===== src/rtl/sdram_arbiter_if.sv =====
// Bundle of requester-side and controller-side signals for sdram_arbiter.
// The slave modport is the arbiter's view; master is the environment (requesters + controller).
interface sdram_arbiter_if #(
  parameter int unsigned NPORTS = 2
);
  logic [NPORTS-1:0]    s_req;
  logic [NPORTS-1:0]    s_we;
  logic [NPORTS*24-1:0] s_addr;
  logic [NPORTS*16-1:0] s_wdata;
  logic [NPORTS-1:0]    s_ack;
  logic [15:0]          s_rdata;
  logic [NPORTS-1:0]    s_grant;
  logic [23:0]          mem_addr;
  logic [15:0]          mem_wdata;
  logic                 mem_read_req;
  logic                 mem_write_req;
  logic [15:0]          mem_rdata;
  logic                 mem_busy;
  logic                 mem_read_ready;

  modport slave (
    input  s_req, s_we, s_addr, s_wdata, mem_rdata, mem_busy, mem_read_ready,
    output s_ack, s_rdata, s_grant, mem_addr, mem_wdata, mem_read_req, mem_write_req
  );

  modport master (
    output s_req, s_we, s_addr, s_wdata, mem_rdata, mem_busy, mem_read_ready,
    input  s_ack, s_rdata, s_grant, mem_addr, mem_wdata, mem_read_req, mem_write_req
  );
endinterface


===== src/rtl/sdram_arbiter.sv =====
// Arbitrates NPORTS requesters onto a single-transaction SDRAM controller handshake,
// with optional fixed priority for port 0 and round-robin among the rest.
module sdram_arbiter #(
  parameter int unsigned NPORTS = 2,
  parameter bit          PRIO0  = 1'b1
) (
  input logic            clk,
  input logic            rst,
  sdram_arbiter_if.slave bus
);
  localparam int unsigned IdxW = (NPORTS > 1) ? $clog2(NPORTS) : 1;

  typedef enum logic [1:0] {StIdle, StIssue, StWait} state_e;

  state_e            state_q;
  logic [IdxW-1:0]   ptr_q;
  logic              we_q;
  logic [NPORTS-1:0] ack_q;
  logic [NPORTS-1:0] grant_q;
  logic [15:0]       rdata_q;
  logic [23:0]       mem_addr_q;
  logic [15:0]       mem_wdata_q;
  logic              rd_req_q;
  logic              wr_req_q;

  logic [NPORTS-1:0] elig;
  logic              win_found;
  logic              win_rr;
  logic [IdxW-1:0]   win_idx;
  logic [IdxW:0]     cand;
  logic [IdxW-1:0]   ptr_next;
  logic [NPORTS-1:0] win_onehot;
  logic              win_we;
  logic [23:0]       win_addr;
  logic [15:0]       win_wdata;

  // A port is masked in its own ack cycle so a held request is not re-served twice.
  always_comb begin
    elig      = bus.s_req & ~ack_q;
    win_found = 1'b0;
    win_rr    = 1'b0;
    win_idx   = '0;
    cand      = '0;
    if (PRIO0 && elig[0]) begin
      win_found = 1'b1;
    end else begin
      for (int unsigned k = 0; k < NPORTS; k++) begin
        cand = {1'b0, ptr_q} + (IdxW+1)'(k);
        if (cand >= (IdxW+1)'(NPORTS)) begin
          cand = cand - (IdxW+1)'(NPORTS);
        end
        if (!win_found && elig[cand[IdxW-1:0]]) begin
          win_found = 1'b1;
          win_rr    = 1'b1;
          win_idx   = cand[IdxW-1:0];
        end
      end
    end
  end

  always_comb begin
    ptr_next   = (win_idx == IdxW'(NPORTS - 1)) ? '0 : win_idx + IdxW'(1);
    win_onehot = NPORTS'(1) << win_idx;
    win_we     = bus.s_we[win_idx];
    win_addr   = bus.s_addr[24*win_idx +: 24];
    win_wdata  = bus.s_wdata[16*win_idx +: 16];
  end

  always_ff @(posedge clk or posedge rst) begin
    if (rst) begin
      state_q     <= StIdle;
      ptr_q       <= '0;
      we_q        <= 1'b0;
      ack_q       <= '0;
      grant_q     <= '0;
      rdata_q     <= '0;
      mem_addr_q  <= '0;
      mem_wdata_q <= '0;
      rd_req_q    <= 1'b0;
      wr_req_q    <= 1'b0;
    end else begin
      ack_q <= '0;
      case (state_q)
        StIdle: begin
          if (!bus.mem_busy && win_found) begin
            mem_addr_q  <= win_addr;
            mem_wdata_q <= win_wdata;
            we_q        <= win_we;
            grant_q     <= win_onehot;
            rd_req_q    <= ~win_we;
            wr_req_q    <= win_we;
            if (win_rr) begin
              ptr_q <= ptr_next;
            end
            state_q <= StIssue;
          end
        end
        StIssue: begin
          if (bus.mem_busy) begin
            rd_req_q <= 1'b0;
            wr_req_q <= 1'b0;
            state_q  <= StWait;
          end
        end
        StWait: begin
          // Reads finish on the data pulse only; a bare busy drop is not completion.
          if (we_q ? !bus.mem_busy : bus.mem_read_ready) begin
            if (!we_q) begin
              rdata_q <= bus.mem_rdata;
            end
            ack_q   <= grant_q;
            grant_q <= '0;
            state_q <= StIdle;
          end
        end
        default: state_q <= StIdle;
      endcase
    end
  end

  assign bus.s_ack         = ack_q;
  assign bus.s_rdata       = rdata_q;
  assign bus.s_grant       = grant_q;
  assign bus.mem_addr      = mem_addr_q;
  assign bus.mem_wdata     = mem_wdata_q;
  assign bus.mem_read_req  = rd_req_q;
  assign bus.mem_write_req = wr_req_q;
endmodule


===== src/flat_wrapper.sv =====
// flat-port wrapper written by rule: the top's interface ports become plain ports
module sdram_arbiter_flat 
#(
  parameter int unsigned NPORTS = 2,
  parameter bit          PRIO0  = 1'b1
)
  (clk, rst, bus_s_req, bus_s_we, bus_s_addr, bus_s_wdata, bus_mem_rdata, bus_mem_busy, bus_mem_read_ready, bus_s_ack, bus_s_rdata, bus_s_grant, bus_mem_addr, bus_mem_wdata, bus_mem_read_req, bus_mem_write_req);
  sdram_arbiter_if #(.NPORTS(NPORTS)) bus_i ();
  input logic clk;
  input logic rst;
  input wire logic [$bits(bus_i.s_req)-1:0] bus_s_req;
  input wire logic [$bits(bus_i.s_we)-1:0] bus_s_we;
  input wire logic [$bits(bus_i.s_addr)-1:0] bus_s_addr;
  input wire logic [$bits(bus_i.s_wdata)-1:0] bus_s_wdata;
  input wire logic [$bits(bus_i.mem_rdata)-1:0] bus_mem_rdata;
  input wire logic [$bits(bus_i.mem_busy)-1:0] bus_mem_busy;
  input wire logic [$bits(bus_i.mem_read_ready)-1:0] bus_mem_read_ready;
  output wire logic [$bits(bus_i.s_ack)-1:0] bus_s_ack;
  output wire logic [$bits(bus_i.s_rdata)-1:0] bus_s_rdata;
  output wire logic [$bits(bus_i.s_grant)-1:0] bus_s_grant;
  output wire logic [$bits(bus_i.mem_addr)-1:0] bus_mem_addr;
  output wire logic [$bits(bus_i.mem_wdata)-1:0] bus_mem_wdata;
  output wire logic [$bits(bus_i.mem_read_req)-1:0] bus_mem_read_req;
  output wire logic [$bits(bus_i.mem_write_req)-1:0] bus_mem_write_req;
  assign bus_i.s_req = bus_s_req;
  assign bus_i.s_we = bus_s_we;
  assign bus_i.s_addr = bus_s_addr;
  assign bus_i.s_wdata = bus_s_wdata;
  assign bus_i.mem_rdata = bus_mem_rdata;
  assign bus_i.mem_busy = bus_mem_busy;
  assign bus_i.mem_read_ready = bus_mem_read_ready;
  assign bus_s_ack = bus_i.s_ack;
  assign bus_s_rdata = bus_i.s_rdata;
  assign bus_s_grant = bus_i.s_grant;
  assign bus_mem_addr = bus_i.mem_addr;
  assign bus_mem_wdata = bus_i.mem_wdata;
  assign bus_mem_read_req = bus_i.mem_read_req;
  assign bus_mem_write_req = bus_i.mem_write_req;
  sdram_arbiter #(.NPORTS(NPORTS), .PRIO0(PRIO0)) u_core (.clk(clk), .rst(rst), .bus(bus_i));
endmodule

===== config.mk =====
export PLATFORM = ihp-sg13g2
export DESIGN_NAME = sdram_arbiter_flat
export DESIGN_NICKNAME = d
export VERILOG_FILES = /design/src/rtl/sdram_arbiter_if.sv /design/src/rtl/sdram_arbiter.sv /design/src/flat_wrapper.sv
export SDC_FILE = /design/constraint.sdc
export NUM_CORES = 1
export LEC_CHECK = 0
export BUFFER_PORTS_ARGS = -buffer_cell sg13g2_buf_2
export CAP_MARGIN = 30
export CORE_MARGIN = 24
export CORE_UTILIZATION = 43
export DETAILED_ROUTE_END_ITERATION = 6
export PLACE_DENSITY = 0.88
export SETUP_SLACK_MARGIN = 0.3
export SYNTH_ARGS = -nofsm -noshare
export SYNTH_HDL_FRONTEND = slang
export SYNTH_SLANG_ARGS = --single-unit

===== constraint.sdc =====
create_clock -name clk -period 1.4 [get_ports clk]
set_input_delay 0.14 -clock clk [delete_from_list [all_inputs] [get_ports clk]]
set_output_delay 0.14 -clock clk [all_outputs]
set_load 0.03 [all_outputs]

==> out/results.ini, run 1 <==
[final_layout]
n_antenna_cell = 0
final-instance-count-excl-fill = 469
drive_gt1_share_pct = 45.4
layout.nets = 560
areaGrowthSynthToFinish_pct = 48.9

[clock_tree]
cts_made_buffers = 17
clk_path_buf_depth = 2
clockRootBuffer = buf_4
path_clk_slew_ns = 0.03
clkSinkCount = 65
htreeDepth = 4
clock_latency_ns = 0.33
cts_tree = done

[timing]
min_period_ns = 1.07
fanout_violations = 1
hold_viol = 0
slew_headroom_pct = 90.3
slew_violations = 0
rsz0062_at_grt = yes
fmaxAchievable_mhz = 935
tightest_slew_ns = 0.244
setup_viol = 0
post-route-period-util_pct = 76.4
skew_ns = 0.00418
finalSetupTns_ns = 0

[worst_setup_path]
cp-start-kind = register
cp.arrival_ns = 1.28
crit_top_cell = buf_16
cp_cell_sequence = nand2b_2 > a21o_1 > nor2_2 > buf_8 > buf_16 > buf_16 > mux2_1
ff2ff_setup_slack_ns = 0.33
path_class = reg2reg
critPathRequiredTime_ns = 1.61
end_kind = register
r2r-start = u_core.bus.s_ack[1]
worstPathMaxFanout = 7
regToRegEndpoint = u_core.bus.mem_addr[7]
crit_path_max_incr_delay_ns = 0.19
ff2ff_path_depth = 7
crit_slowest_cell = dfrbpq_2
crit_family = buffers and inverters
path_buf_inv = 3

[die]
fp.dieW_um = 162
core_area_sq_mm = 0.0125
taps = 0
initial_utilization_pct = 44.6
placementRows = 29
io-pin-count = 166
die_area_sq_mm = 0.0262
die_h_um = 162

[run]
cap_violations = 0

[hold_path]
min_to = u_core.state_q[1]
min_from = bus_mem_busy
hold_path_depth = 3
hold_class = in2reg

[detailed_routing]
routed_wl_mm = 14.8
num_vias = 2525
first_pass_iters = 4
drtAntennaViolNets = 0
initialDrtViolationCount = 107
drcViolationCount = 0
routed_via_density = 5.38
wl_per_cell_um = 31.6

[global_routing]
grt_usage_pct = 7.49
grt_overflow = 0
antenna_found_initial = 0
grt_max_degree = 17
grt_pass1_wl_mm = 21.0
grt_pass1_vias = 2716

[placement]
io_buffers = 165
gp_congestion = 0.598
place_inst = 408
dpl.hpwl_mm = 11.8

[synthesis]
yosys-top-cells-area = dfrbpq_1, mux2_1, buf_8, o21ai_1, nor3_1
syn-cell-area_sq_mm = 0.00557
ys_ff_latch = 65
yosysSeqAreaShare_pct = 57.2
syn_area_per_cell_sq_um = 25.3
synth.most_common_cell = mux2_1
yosysTopAreaCell = dfrbpq_1
syn-instance-count = 220
synth_common_cells = mux2_1, dfrbpq_1, o21ai_1
ys_warn_count = 1
syn_nets = 324
yosysTopAreaCellShare_pct = 57.2
ys_types = 24
synth-main-ff-cell = dfrbpq_1

[power_and_ir_drop]
vdd_ir_drop_max_v = 0.00961
power_leakage_uw = 0.338
power-per-cell-area_mw_per_mm2 = 923

[status]
violations = max-fanout violations
status = complete, but fails checks

==> per-stage QoR <==
| stage | utilization, % | setup slack (ns) | hold WS [ns] | instance area (sq um) | total power (uW) |
|---|---|---|---|---|---|
| after floorplan | - | 0.329 | 0.198 | 5570 | 5170 |
| after global placement | 57.8 | 0.200 | 0.296 | 7210 | 6030 |
| after detailed placement | 57.8 | 0.156 | 0.289 | 7210 | 6090 |
| after CTS | 64.2 | 0.296 | 0.00179 | 8010 | 7610 |
| after global routing | 66.5 | 0.284 | 0.00222 | 8290 | 7980 |
| final | 66.5 | 0.330 | 0.0184 | 8290 | 7650 |
==> worst max-delay path by stage <==
stage                         from                       to  slack (ns)  cells after the start
6_report       u_core.bus.s_ack[1]   u_core.bus.mem_addr[7]        0.33                      7
5_1_grt        u_core.bus.s_ack[1]  u_core.bus.mem_wdata[3]        0.28                      6
4_1_cts        u_core.bus.s_ack[1]   u_core.bus.mem_addr[9]        0.30                      6
3_5_place_dp          bus_mem_busy   u_core.bus.mem_addr[9]        0.16                      7
3_3_place_gp          bus_s_req[1]  u_core.bus.mem_addr[16]        0.20                      7
2_1_floorplan  u_core.bus.s_ack[0]   u_core.bus.mem_addr[0]        0.33                      5
==> layout by cell type, fill, tap and decap left out, drive strengths merged, types with 3 or more instances in the layout <==
cell type,netlist,routed
dfrbpq,65,65
buf,11,230
nand2b,3,3
a22oi,3,3
mux2,96,96
nor2b,4,4
o21ai,10,10
dlygate4sd3,0,15
a21oi,3,3
inv,5,20
nor2,4,4
nor3,6,6
==> timing repair <==
item	4_1_cts	5_1_grt
resized for setup	10	20
endpoints found under the hold margin	12	3
setup buffers	9	5
hold buffers	12	3
setup endpoints to repair	42	41
pin swaps	3	4
==> worst reg2reg max path, delay by kind of cell, from the launching register on <==
kind                   cells  stage delay [ns]
AOI/OAI and AO/OA          1             0.15
buffers and inverters      3             0.25
DFF                        1             0.19
muxes                      1             0.16
and+or+nand+nor            2             0.21
==> cells by family (layout without fill, tap and decap cells) <==
logic type	Yosys count	after routing	synth area share, %
mux	96	96	31.3
compound gates	18	18	3.16
buf+inv	16	265	3.81
flops	65	65	57.2
simple gates	25	25	4.53
==> registers in the layout, summed over array words and instances, names as in the netlist <==
signal / flops
u_core.we_q: 1
u_core.bus.mem_write_req: 1
u_core.state_q: 2
u_core.bus.mem_read_req: 1
u_core.bus.mem_wdata: 16
u_core.bus.s_ack: 2
u_core.bus.s_grant: 2
u_core.bus.mem_addr: 24
u_core.bus.s_rdata: 16
==> routing by layer <==
| layer | track usage [%] | vias to the layer above | wire length [um] |
|---|---|---|---|
| Metal1 | - | 1336 | - |
| Metal5 | 0 | - | 0 |
| Metal2 | 19.8 | 1145 | 8700 |
| Metal4 | 0 | 0 | 186 |
| Metal3 | 11.1 | 44 | 5920 |
==> power by group <==
| part | total (uW) | switching [uW] | internal [uW] |
|---|---|---|---|
| registers | 3800 | 270 | 3530 |
| logic | 2410 | 1300 | 1110 |
| clock network | 1440 | 547 | 892 |
==> cell type report <==
cell class              count  area, sq um
fillers                   585         4180
flip-flops and latches     65         3190
repair buffers            228         2420
multi-input cells         139         2180
clock buffers              17          392
clock inverters            15         81.6
inverters                   5         29.0
No activity file was read; power rests on OpenSTA's default activity.
==> run 2: changes to the inputs <==
--- a/config.mk
+++ b/config.mk
@@ -5,10 +5,11 @@
 export SDC_FILE = /design/constraint.sdc
 export NUM_CORES = 1
 export LEC_CHECK = 0
+export ABC_AREA = 1
 export BUFFER_PORTS_ARGS = -buffer_cell sg13g2_buf_2
 export CAP_MARGIN = 30
 export CORE_MARGIN = 24
-export CORE_UTILIZATION = 43
+export CORE_UTILIZATION = 45
 export DETAILED_ROUTE_END_ITERATION = 6
 export PLACE_DENSITY = 0.88
 export SETUP_SLACK_MARGIN = 0.3
==> constraint.sdc (replaced) <==
create_clock -name clk -period 1.1 [get_ports clk]
set_input_delay 0.11 -clock clk [delete_from_list [all_inputs] [get_ports clk]]
set_output_delay 0.11 -clock clk [all_outputs]
set_load 0.03 [all_outputs]
==> run 2 against run 1 <==
Effect of this change: the run ends with max-fanout violations, negative setup slack unresolved; critical path depth increased by 4; cell count increased by 27%; routed wire length increased by 25%; global-route usage increased by 1.4 points; die area decreased by 2.6%; fmax decreased by 4.7%; via count increased by 31%; non-clock buffer count increased by 47; sequential share of layout area decreased by 5.7 points; combinational power increased by 110%; cell area increased by 19%; clock skew increased by 0.0031 ns; critical path type unchanged.
==> out/results.ini, run 2 <==
[synthesis]
syn_nets = 413  ; +27%
syn-cell-area_sq_mm = 0.00561  ; +0.78%
synth.most_common_cell = a21oi_1
ys_warn_count = 1  ; unchanged
yosys-top-cells-area = dfrbpq_1, a21oi_1, nor2b_1, mux2_1, nor2_1
synth-main-ff-cell = dfrbpq_1
ys_ff_latch = 65  ; unchanged
syn_area_per_cell_sq_um = 18.2  ; -28%
synth_common_cells = a21oi_1, dfrbpq_1, nor2b_1
yosysSeqAreaShare_pct = 56.8  ; -0.45 points
yosysTopAreaCell = dfrbpq_1
ys_types = 20  ; -17%
yosysTopAreaCellShare_pct = 56.8  ; -0.45 points
syn-instance-count = 309  ; +40%

[global_routing]
grt_pass1_wl_mm = 24.8  ; +18%
grt_usage_pct = 8.93  ; +1.4 points
antenna_found_initial = 0  ; unchanged
grt_overflow = 0  ; unchanged
grt_max_degree = 17  ; unchanged
grt_pass1_vias = 3169  ; +17%

[worst_setup_path]
path_class = reg2reg
critPathRequiredTime_ns = 1.31  ; -0.30 ns
r2r-start = u_core.bus.s_ack[0]
endpoint = u_core.bus.mem_write_req
worstPathMaxFanout = 3  ; -4
cp.arrival_ns = 1.33  ; +0.05 ns
ff2ff_path_depth = 11  ; +4
crit_slowest_cell = dfrbpq_2
crit_path_max_incr_delay_ns = 0.19  ; about the same
crit_family = buffers and inverters
cp_cell_sequence = inv_2 > nand2_2 > nand2_2 > nand3_1 > buf_1 > buf_1 > buf_1 > buf_1 > buf_2 > nand3_1 > nand2_1
cp.depth = 11  ; +4
path_buf_inv = 6  ; +3
setup.worst_path.start = u_core.bus.s_ack[0]
regToRegEndpoint = u_core.bus.mem_write_req
ff2ff_setup_slack_ns = -0.02  ; -0.35 ns
end_kind = register
crit_top_cell = buf_1
cp-start-kind = register

[status]
status = complete, but fails checks
violations = max-fanout violations, negative setup slack

[detailed_routing]
drcViolationCount = 0  ; unchanged
drtAntennaViolNets = 0  ; unchanged
routed_wl_mm = 18.5  ; +25%
first_pass_iters = 4  ; unchanged
wl_per_cell_um = 31.1  ; -1.4%
num_vias = 3318  ; +31%
routed_via_density = 5.57  ; +3.4%
initialDrtViolationCount = 277  ; +160%

[timing]
rsz0062_at_grt = yes
min_period_ns = 1.12  ; +0.0532 ns
slew_headroom_pct = 90.1  ; -0.21 points
post-route-period-util_pct = 102  ; +26 points
slew_violations = 0  ; unchanged
hold_viol = 0  ; unchanged
fanout_violations = 1  ; unchanged
setup_viol = 3  ; +3
timing.final.ws_setup_ns = -0.0229  ; -0.353 ns
fmaxAchievable_mhz = 891  ; -4.7%
tightest_slew_ns = 0.249  ; +0.00523 ns
skew_ns = 0.00727  ; +0.00308 ns

[clock_tree]
clockRootBuffer = buf_4
clock_latency_ns = 0.33  ; about the same
htreeDepth = 4  ; unchanged
path_clk_slew_ns = 0.03  ; about the same
clkSinkCount = 65  ; unchanged
clk_path_buf_depth = 2  ; unchanged
cts_made_buffers = 17  ; unchanged
cts_tree = done

[die]
die_area_sq_mm = 0.0255  ; -2.6%
fp.dieW_um = 160  ; -1.3%
taps = 0  ; unchanged
initial_utilization_pct = 47.6  ; +3.0 points
io-pin-count = 166  ; unchanged
core_area_sq_mm = 0.0118  ; -5.5%
placementRows = 28  ; -3.4%
die_h_um = 160  ; -1.3%

[power_and_ir_drop]
switchingPower_uw = 3640  ; +72%
p_int_uw = 8520  ; +54%
vdd_ir_drop_max_v = 0.0163  ; +69%
clkPwrFrac_pct = 15.3  ; -3.5 points
p_sw_share_pct = 29.9  ; +2.3 points
seqPwrFrac_pct = 44.0  ; -5.7 points
p_comb_share_pct = 40.7  ; +9.2 points
power_leakage_uw = 0.249  ; -26%
power-per-cell-area_mw_per_mm2 = 1240  ; +34%

[placement]
io_buffers = 165  ; unchanged
placed_cell_area_sq_mm = 0.00729  ; +1.2%
dpl.hpwl_mm = 12.2  ; +2.9%
gp_congestion = 0.598  ; +0.12%
dp_slack_ns = 0.0317  ; -0.124 ns

[final_layout]
drive_gt1_share_pct = 54.4  ; +8.9 points
n_antenna_cell = 0  ; unchanged
multi_input_area_sq_mm = 0.00227  ; +4.3%
largest_register_ffs = 24  ; unchanged
mostFrequentLayoutCell = buf_2
areaGrowthSynthToFinish_pct = 75.5
layout.nets = 687  ; +23%
fillerInstances = 378  ; -35%
final_cell_mix = buf_2, buf_8, a21oi_1, dfrbpq_1
seq_area_sq_mm = 0.00323  ; +1.3%
design_area_sq_mm = 0.00985  ; +19%

[hold_path]
hold_class = in2reg

[run]
cap_violations = 0  ; unchanged

==> run 2: layout make-up <==
type                            instances  share of cell area, %
Multi-Input combinational cell        215                   23.1
Clock buffer                           17                   3.98
Sequential cell                        65                   32.8
Inverter                                9                  0.645
Clock inverter                         15                  0.829
Timing Repair Buffer                  275                   38.7
==> run 2: power groups by stage <==
stage	Sequential, uW	Clock [uW]	Combinational (uW)
6_report	5350	1860	4950
5_1_grt	5440	1990	5230
4_1_cts	5110	1840	3920
3_5_place_dp	5100	0	3360
3_3_place_gp	5060	0	3280
2_1_floorplan	6000	0	1150
==> run 2: what timing repair did <==
action	4_1_cts	5_1_grt
cloned	0	0
resized for setup	81	122
setup endpoints to repair	61	99
hold endpoints to repair	37	3
setup buffers	14	10
hold buffers	37	3
pin swaps	4	3
==> run 2: logic make-up after synthesis <==
group	after synthesis	share of synthesized area, %
flip-flops	65	56.8
multiplexers	16	5.17
buffers and inverters	29	6.14
AO/OA/AOI/OAI	81	14.1
AND/OR/NAND/NOR	118	17.9
==> run 2: worst min path at each step <==
stage	start	endpoint	slack, ns	cells after the start
global route	bus_s_addr[13]	u_core.bus.mem_addr[13]	0.003	3
finish	bus_s_addr[5]	u_core.bus.mem_addr[5]	0.01	3
detailed placement	u_core.bus.s_grant[1]	u_core.bus.s_ack[1]	0.29	1
floorplan	bus_mem_rdata[0]	u_core.bus.s_rdata[0]	0.24	1
global placement	u_core.bus.mem_write_req	u_core.bus.mem_write_req	0.29	2
CTS	bus_s_addr[11]	u_core.bus.mem_addr[11]	0.002	3
==> run 2: layer usage <==
metal	GRT usage, %	vias up	routed length [um]
Metal1	-	1638	-
Metal2	27.1	1549	11700
Metal3	10.6	131	6030
Metal4	0	0	845
Metal5	0	-	0
==> run 2: worst min-delay path: cells and delay by family <==
family | cells | cell delay (ns)
buffers and inverters | 1 | 0.06
AO/OA/AOI/OAI | 2 | 0.14
==> run 2: per-stage QoR <==
step | utilization [%] | setup TNS [ns] | cells | hold WS, ns | power (uW)
detailed placement | 61.9 | 0 | 500 | 0.290 | 8460
floorplan | - | 0 | 309 | 0.241 | 7140
finish | 83.5 | -0.0542 | 596 | 0.0148 | 12200
global placement | 61.9 | 0 | 500 | 0.287 | 8340
CTS | 76.2 | 0 | 583 | 0.00181 | 10900
global route | 83.5 | -0.557 | 596 | 0.00253 | 12700
==> run 3: changes to the inputs <==
--- a/config.mk
+++ b/config.mk
@@ -9,9 +9,9 @@
 export BUFFER_PORTS_ARGS = -buffer_cell sg13g2_buf_2
 export CAP_MARGIN = 30
 export CORE_MARGIN = 24
-export CORE_UTILIZATION = 45
+export CORE_UTILIZATION = 48
 export DETAILED_ROUTE_END_ITERATION = 6
-export PLACE_DENSITY = 0.88
+export PLACE_DENSITY = 0.92
 export SETUP_SLACK_MARGIN = 0.3
 export SYNTH_ARGS = -nofsm -noshare
 export SYNTH_HDL_FRONTEND = slang
==> constraint.sdc (replaced) <==
create_clock -name clk -period 1.1 [get_ports clk]
set_input_delay 0.11 -clock clk [delete_from_list [all_inputs] [get_ports clk]]
set_output_delay 0.11 -clock clk [all_outputs]
set_load 0.05 [all_outputs]
==> run 3 against run 2 <==
Effect of this change: the run ends with max-fanout violations unresolved; sequential cell count is the same; via count grew 11%; routed wire length up 19%; critical path type unchanged.
==> out/results.ini, run 3 (same netlist as run 2, synthesis figures left out) <==
[clock_tree]
cts_tree = done
path_clk_slew_ns = 0.04  ; about the same
htreeDepth = 4  ; unchanged
clockRootBuffer = buf_4
clkSinkCount = 65  ; unchanged
cts_made_buffers = 17  ; unchanged
clk_path_buf_depth = 2  ; unchanged
clock_latency_ns = 0.34  ; about the same

[timing]
min_period_ns = 1.08  ; -0.0450 ns
post-route-period-util_pct = 98.0  ; -4.1 points
fanout_violations = 1  ; unchanged
slew_violations = 0  ; unchanged
skew_ns = 0.00890  ; +0.00163 ns
slew_headroom_pct = 89.2  ; -0.81 points
tightest_slew_ns = 0.270  ; +0.0204 ns
fmaxAchievable_mhz = 928  ; +4.2%
hold_viol = 0  ; unchanged
timing.hold.ws_ns = 0.0242  ; +0.00939 ns
setup_viol = 0  ; -3
rsz0062_at_grt = yes

[final_layout]
drive_gt1_share_pct = 52.8  ; -1.5 points
largest_register_ffs = 24  ; unchanged
layout.nets = 693  ; +0.87%
utilization_pct = 92.0  ; +8.5 points
mostFrequentLayoutCell = buf_2
n_antenna_cell = 0  ; unchanged
areaGrowthSynthToFinish_pct = 80.8
final_cell_mix = buf_2, buf_8, a21oi_1, dlygate4sd3_1, dfrbpq_2

[detailed_routing]
drtAntennaViolNets = 0  ; unchanged
drcViolationCount = 0  ; unchanged
wl_per_cell_um = 36.5  ; +17%
initialDrtViolationCount = 382  ; +38%
first_pass_iters = 4  ; unchanged
routed_via_density = 6.13  ; +10%
routed_wl_mm = 22.0  ; +19%
num_vias = 3692  ; +11%

[power_and_ir_drop]
vdd_ir_drop_max_v = 0.0112  ; -31%
power_leakage_uw = 0.201  ; -19%
power-per-cell-area_mw_per_mm2 = 1360  ; +9.9%

[die]
die_area_sq_mm = 0.0244  ; -4.4%
io-pin-count = 166  ; unchanged
die_h_um = 156  ; -2.2%
taps = 0  ; unchanged
core_area_sq_mm = 0.0110  ; -6.5%
initial_utilization_pct = 50.9  ; +3.3 points
placementRows = 27  ; -3.6%
fp.dieW_um = 156  ; -2.2%

[global_routing]
grt_overflow = 0  ; unchanged
grt_usage_pct = 9.73  ; +0.80 points
grt_max_degree = 17  ; unchanged
grt_pass1_vias = 3363  ; +6.1%
grt_pass1_wl_mm = 25.4  ; +2.2%
antenna_found_initial = 0  ; unchanged

[status]
violations = max-fanout violations
status = complete, but fails checks

[worst_setup_path]
ff2ff_setup_slack_ns = 0.02  ; +0.05 ns
cp_cell_sequence = inv_2 > nand2_2 > nand2_2 > nand3_1 > inv_4 > buf_8 > buf_8 > nor2_1 > a21oi_1
end_kind = register
r2r-start = u_core.bus.s_ack[0]
regToRegEndpoint = u_core.bus.mem_addr[3]
cp-start-kind = register
cp.arrival_ns = 1.27  ; -0.06 ns
worstPathMaxFanout = 7  ; +4
path_buf_inv = 4  ; -2
ff2ff_path_depth = 9  ; -2
critPathRequiredTime_ns = 1.29  ; -0.02 ns
crit_path_max_incr_delay_ns = 0.20  ; about the same
crit_slowest_cell = dfrbpq_2
crit_family = buffers and inverters
path_class = reg2reg

[placement]
dpl.hpwl_mm = 12.2  ; +0.27%
io_buffers = 165  ; unchanged
gp_congestion = 0.585  ; -2.3%

[run]
cap_violations = 0  ; unchanged

[hold_path]
hold_class = in2async

-- run 3: cell count changes in the layout (fill, tap and decap cells not counted), moves of 3 or more --
cell and change:
a21oi_1 +5, buf_2 -23, a21oi_2 -5, nor2_1 +13, inv_2 -3, dlygate4sd3_1 +8, dfrbpq_2 +20, inv_4 +3
buf_8 +25, nor2_2 -13, buf_4 -6, dfrbpq_1 -20, buf_16 -3, buf_1 +5
-- run 3: metal layers --
layer / vias to the layer above / global-route usage (%) / wire (um)
Metal1: 1655 / - / -
Metal2: 1828 / 27.9 / 12900
Metal3: 207 / 12.4 / 7410
Metal4: 2 / 0.451 / 1690
Metal5: - / 0 / 3
-- run 3: worst reg2reg max path: cells and delay by family (launching register included) --
family / cells / stage delay [ns]
AOI/OAI and AO/OA: 1 / 0.10
DFF: 1 / 0.20
and+or+nand+nor: 4 / 0.31
buffers and inverters: 4 / 0.33
-- run 3: cell type report --
class,count,area [sq um]
Clock inverter,15,81.6
Clock buffer,17,392
Sequential cell,65,3260
Multi-Input combinational cell,215,2190
Fill cell,261,882
Timing Repair Buffer,281,4140
Inverter,9,74.4
-- run 3: worst max-delay path by stage --
stage,startpoint,endpoint,slack [ns],depth (start not counted)
CTS,u_core.bus.s_ack[0],u_core.bus.mem_addr[1],0.1,9
finish,u_core.bus.s_ack[0],u_core.bus.mem_addr[3],0.02,9
global placement,bus_s_req[1],u_core.bus.mem_addr[23],0.10,9
detailed placement,u_core.bus.s_ack[0],u_core.bus.mem_addr[23],0.04,8
global route,u_core.bus.s_ack[0],u_core.bus.mem_addr[3],-0.06,9
floorplan,u_core.bus.s_ack[0],u_core.bus.mem_addr[21],0.15,9
-- run 3: where the power goes --
group | switching, uW | total (uW) | internal (uW)
combinational | 3150 | 6270 | 3120
sequential | 752 | 5580 | 4830
clock | 780 | 1920 | 1140
-- run 3: stage by stage --
| step | instances | TNS (ns) | setup slack [ns] | area, sq um | power, uW |
|---|---|---|---|---|---|
| final | 602 | 0 | 0.0221 | 10100 | 13800 |
| after global routing | 602 | -0.170 | -0.0585 | 10100 | 14200 |
| after CTS | 586 | 0 | 0.0974 | 8930 | 11600 |
| after global placement | 499 | 0 | 0.100 | 7310 | 9120 |
| after floorplan | 309 | 0 | 0.146 | 5640 | 7890 |
| after detailed placement | 499 | 0 | 0.0440 | 7310 | 9250 |
-- run 3: timing repair --
| action | CTS | global route |
|---|---|---|
| setup endpoints to repair | 78 | 125 |
| endpoints found under the hold margin | 43 | 5 |
| hold buffers | 43 | 5 |
| setup buffers | 12 | 11 |
| pin swaps | 3 | 5 |
| gates resized for setup | 66 | 170 |
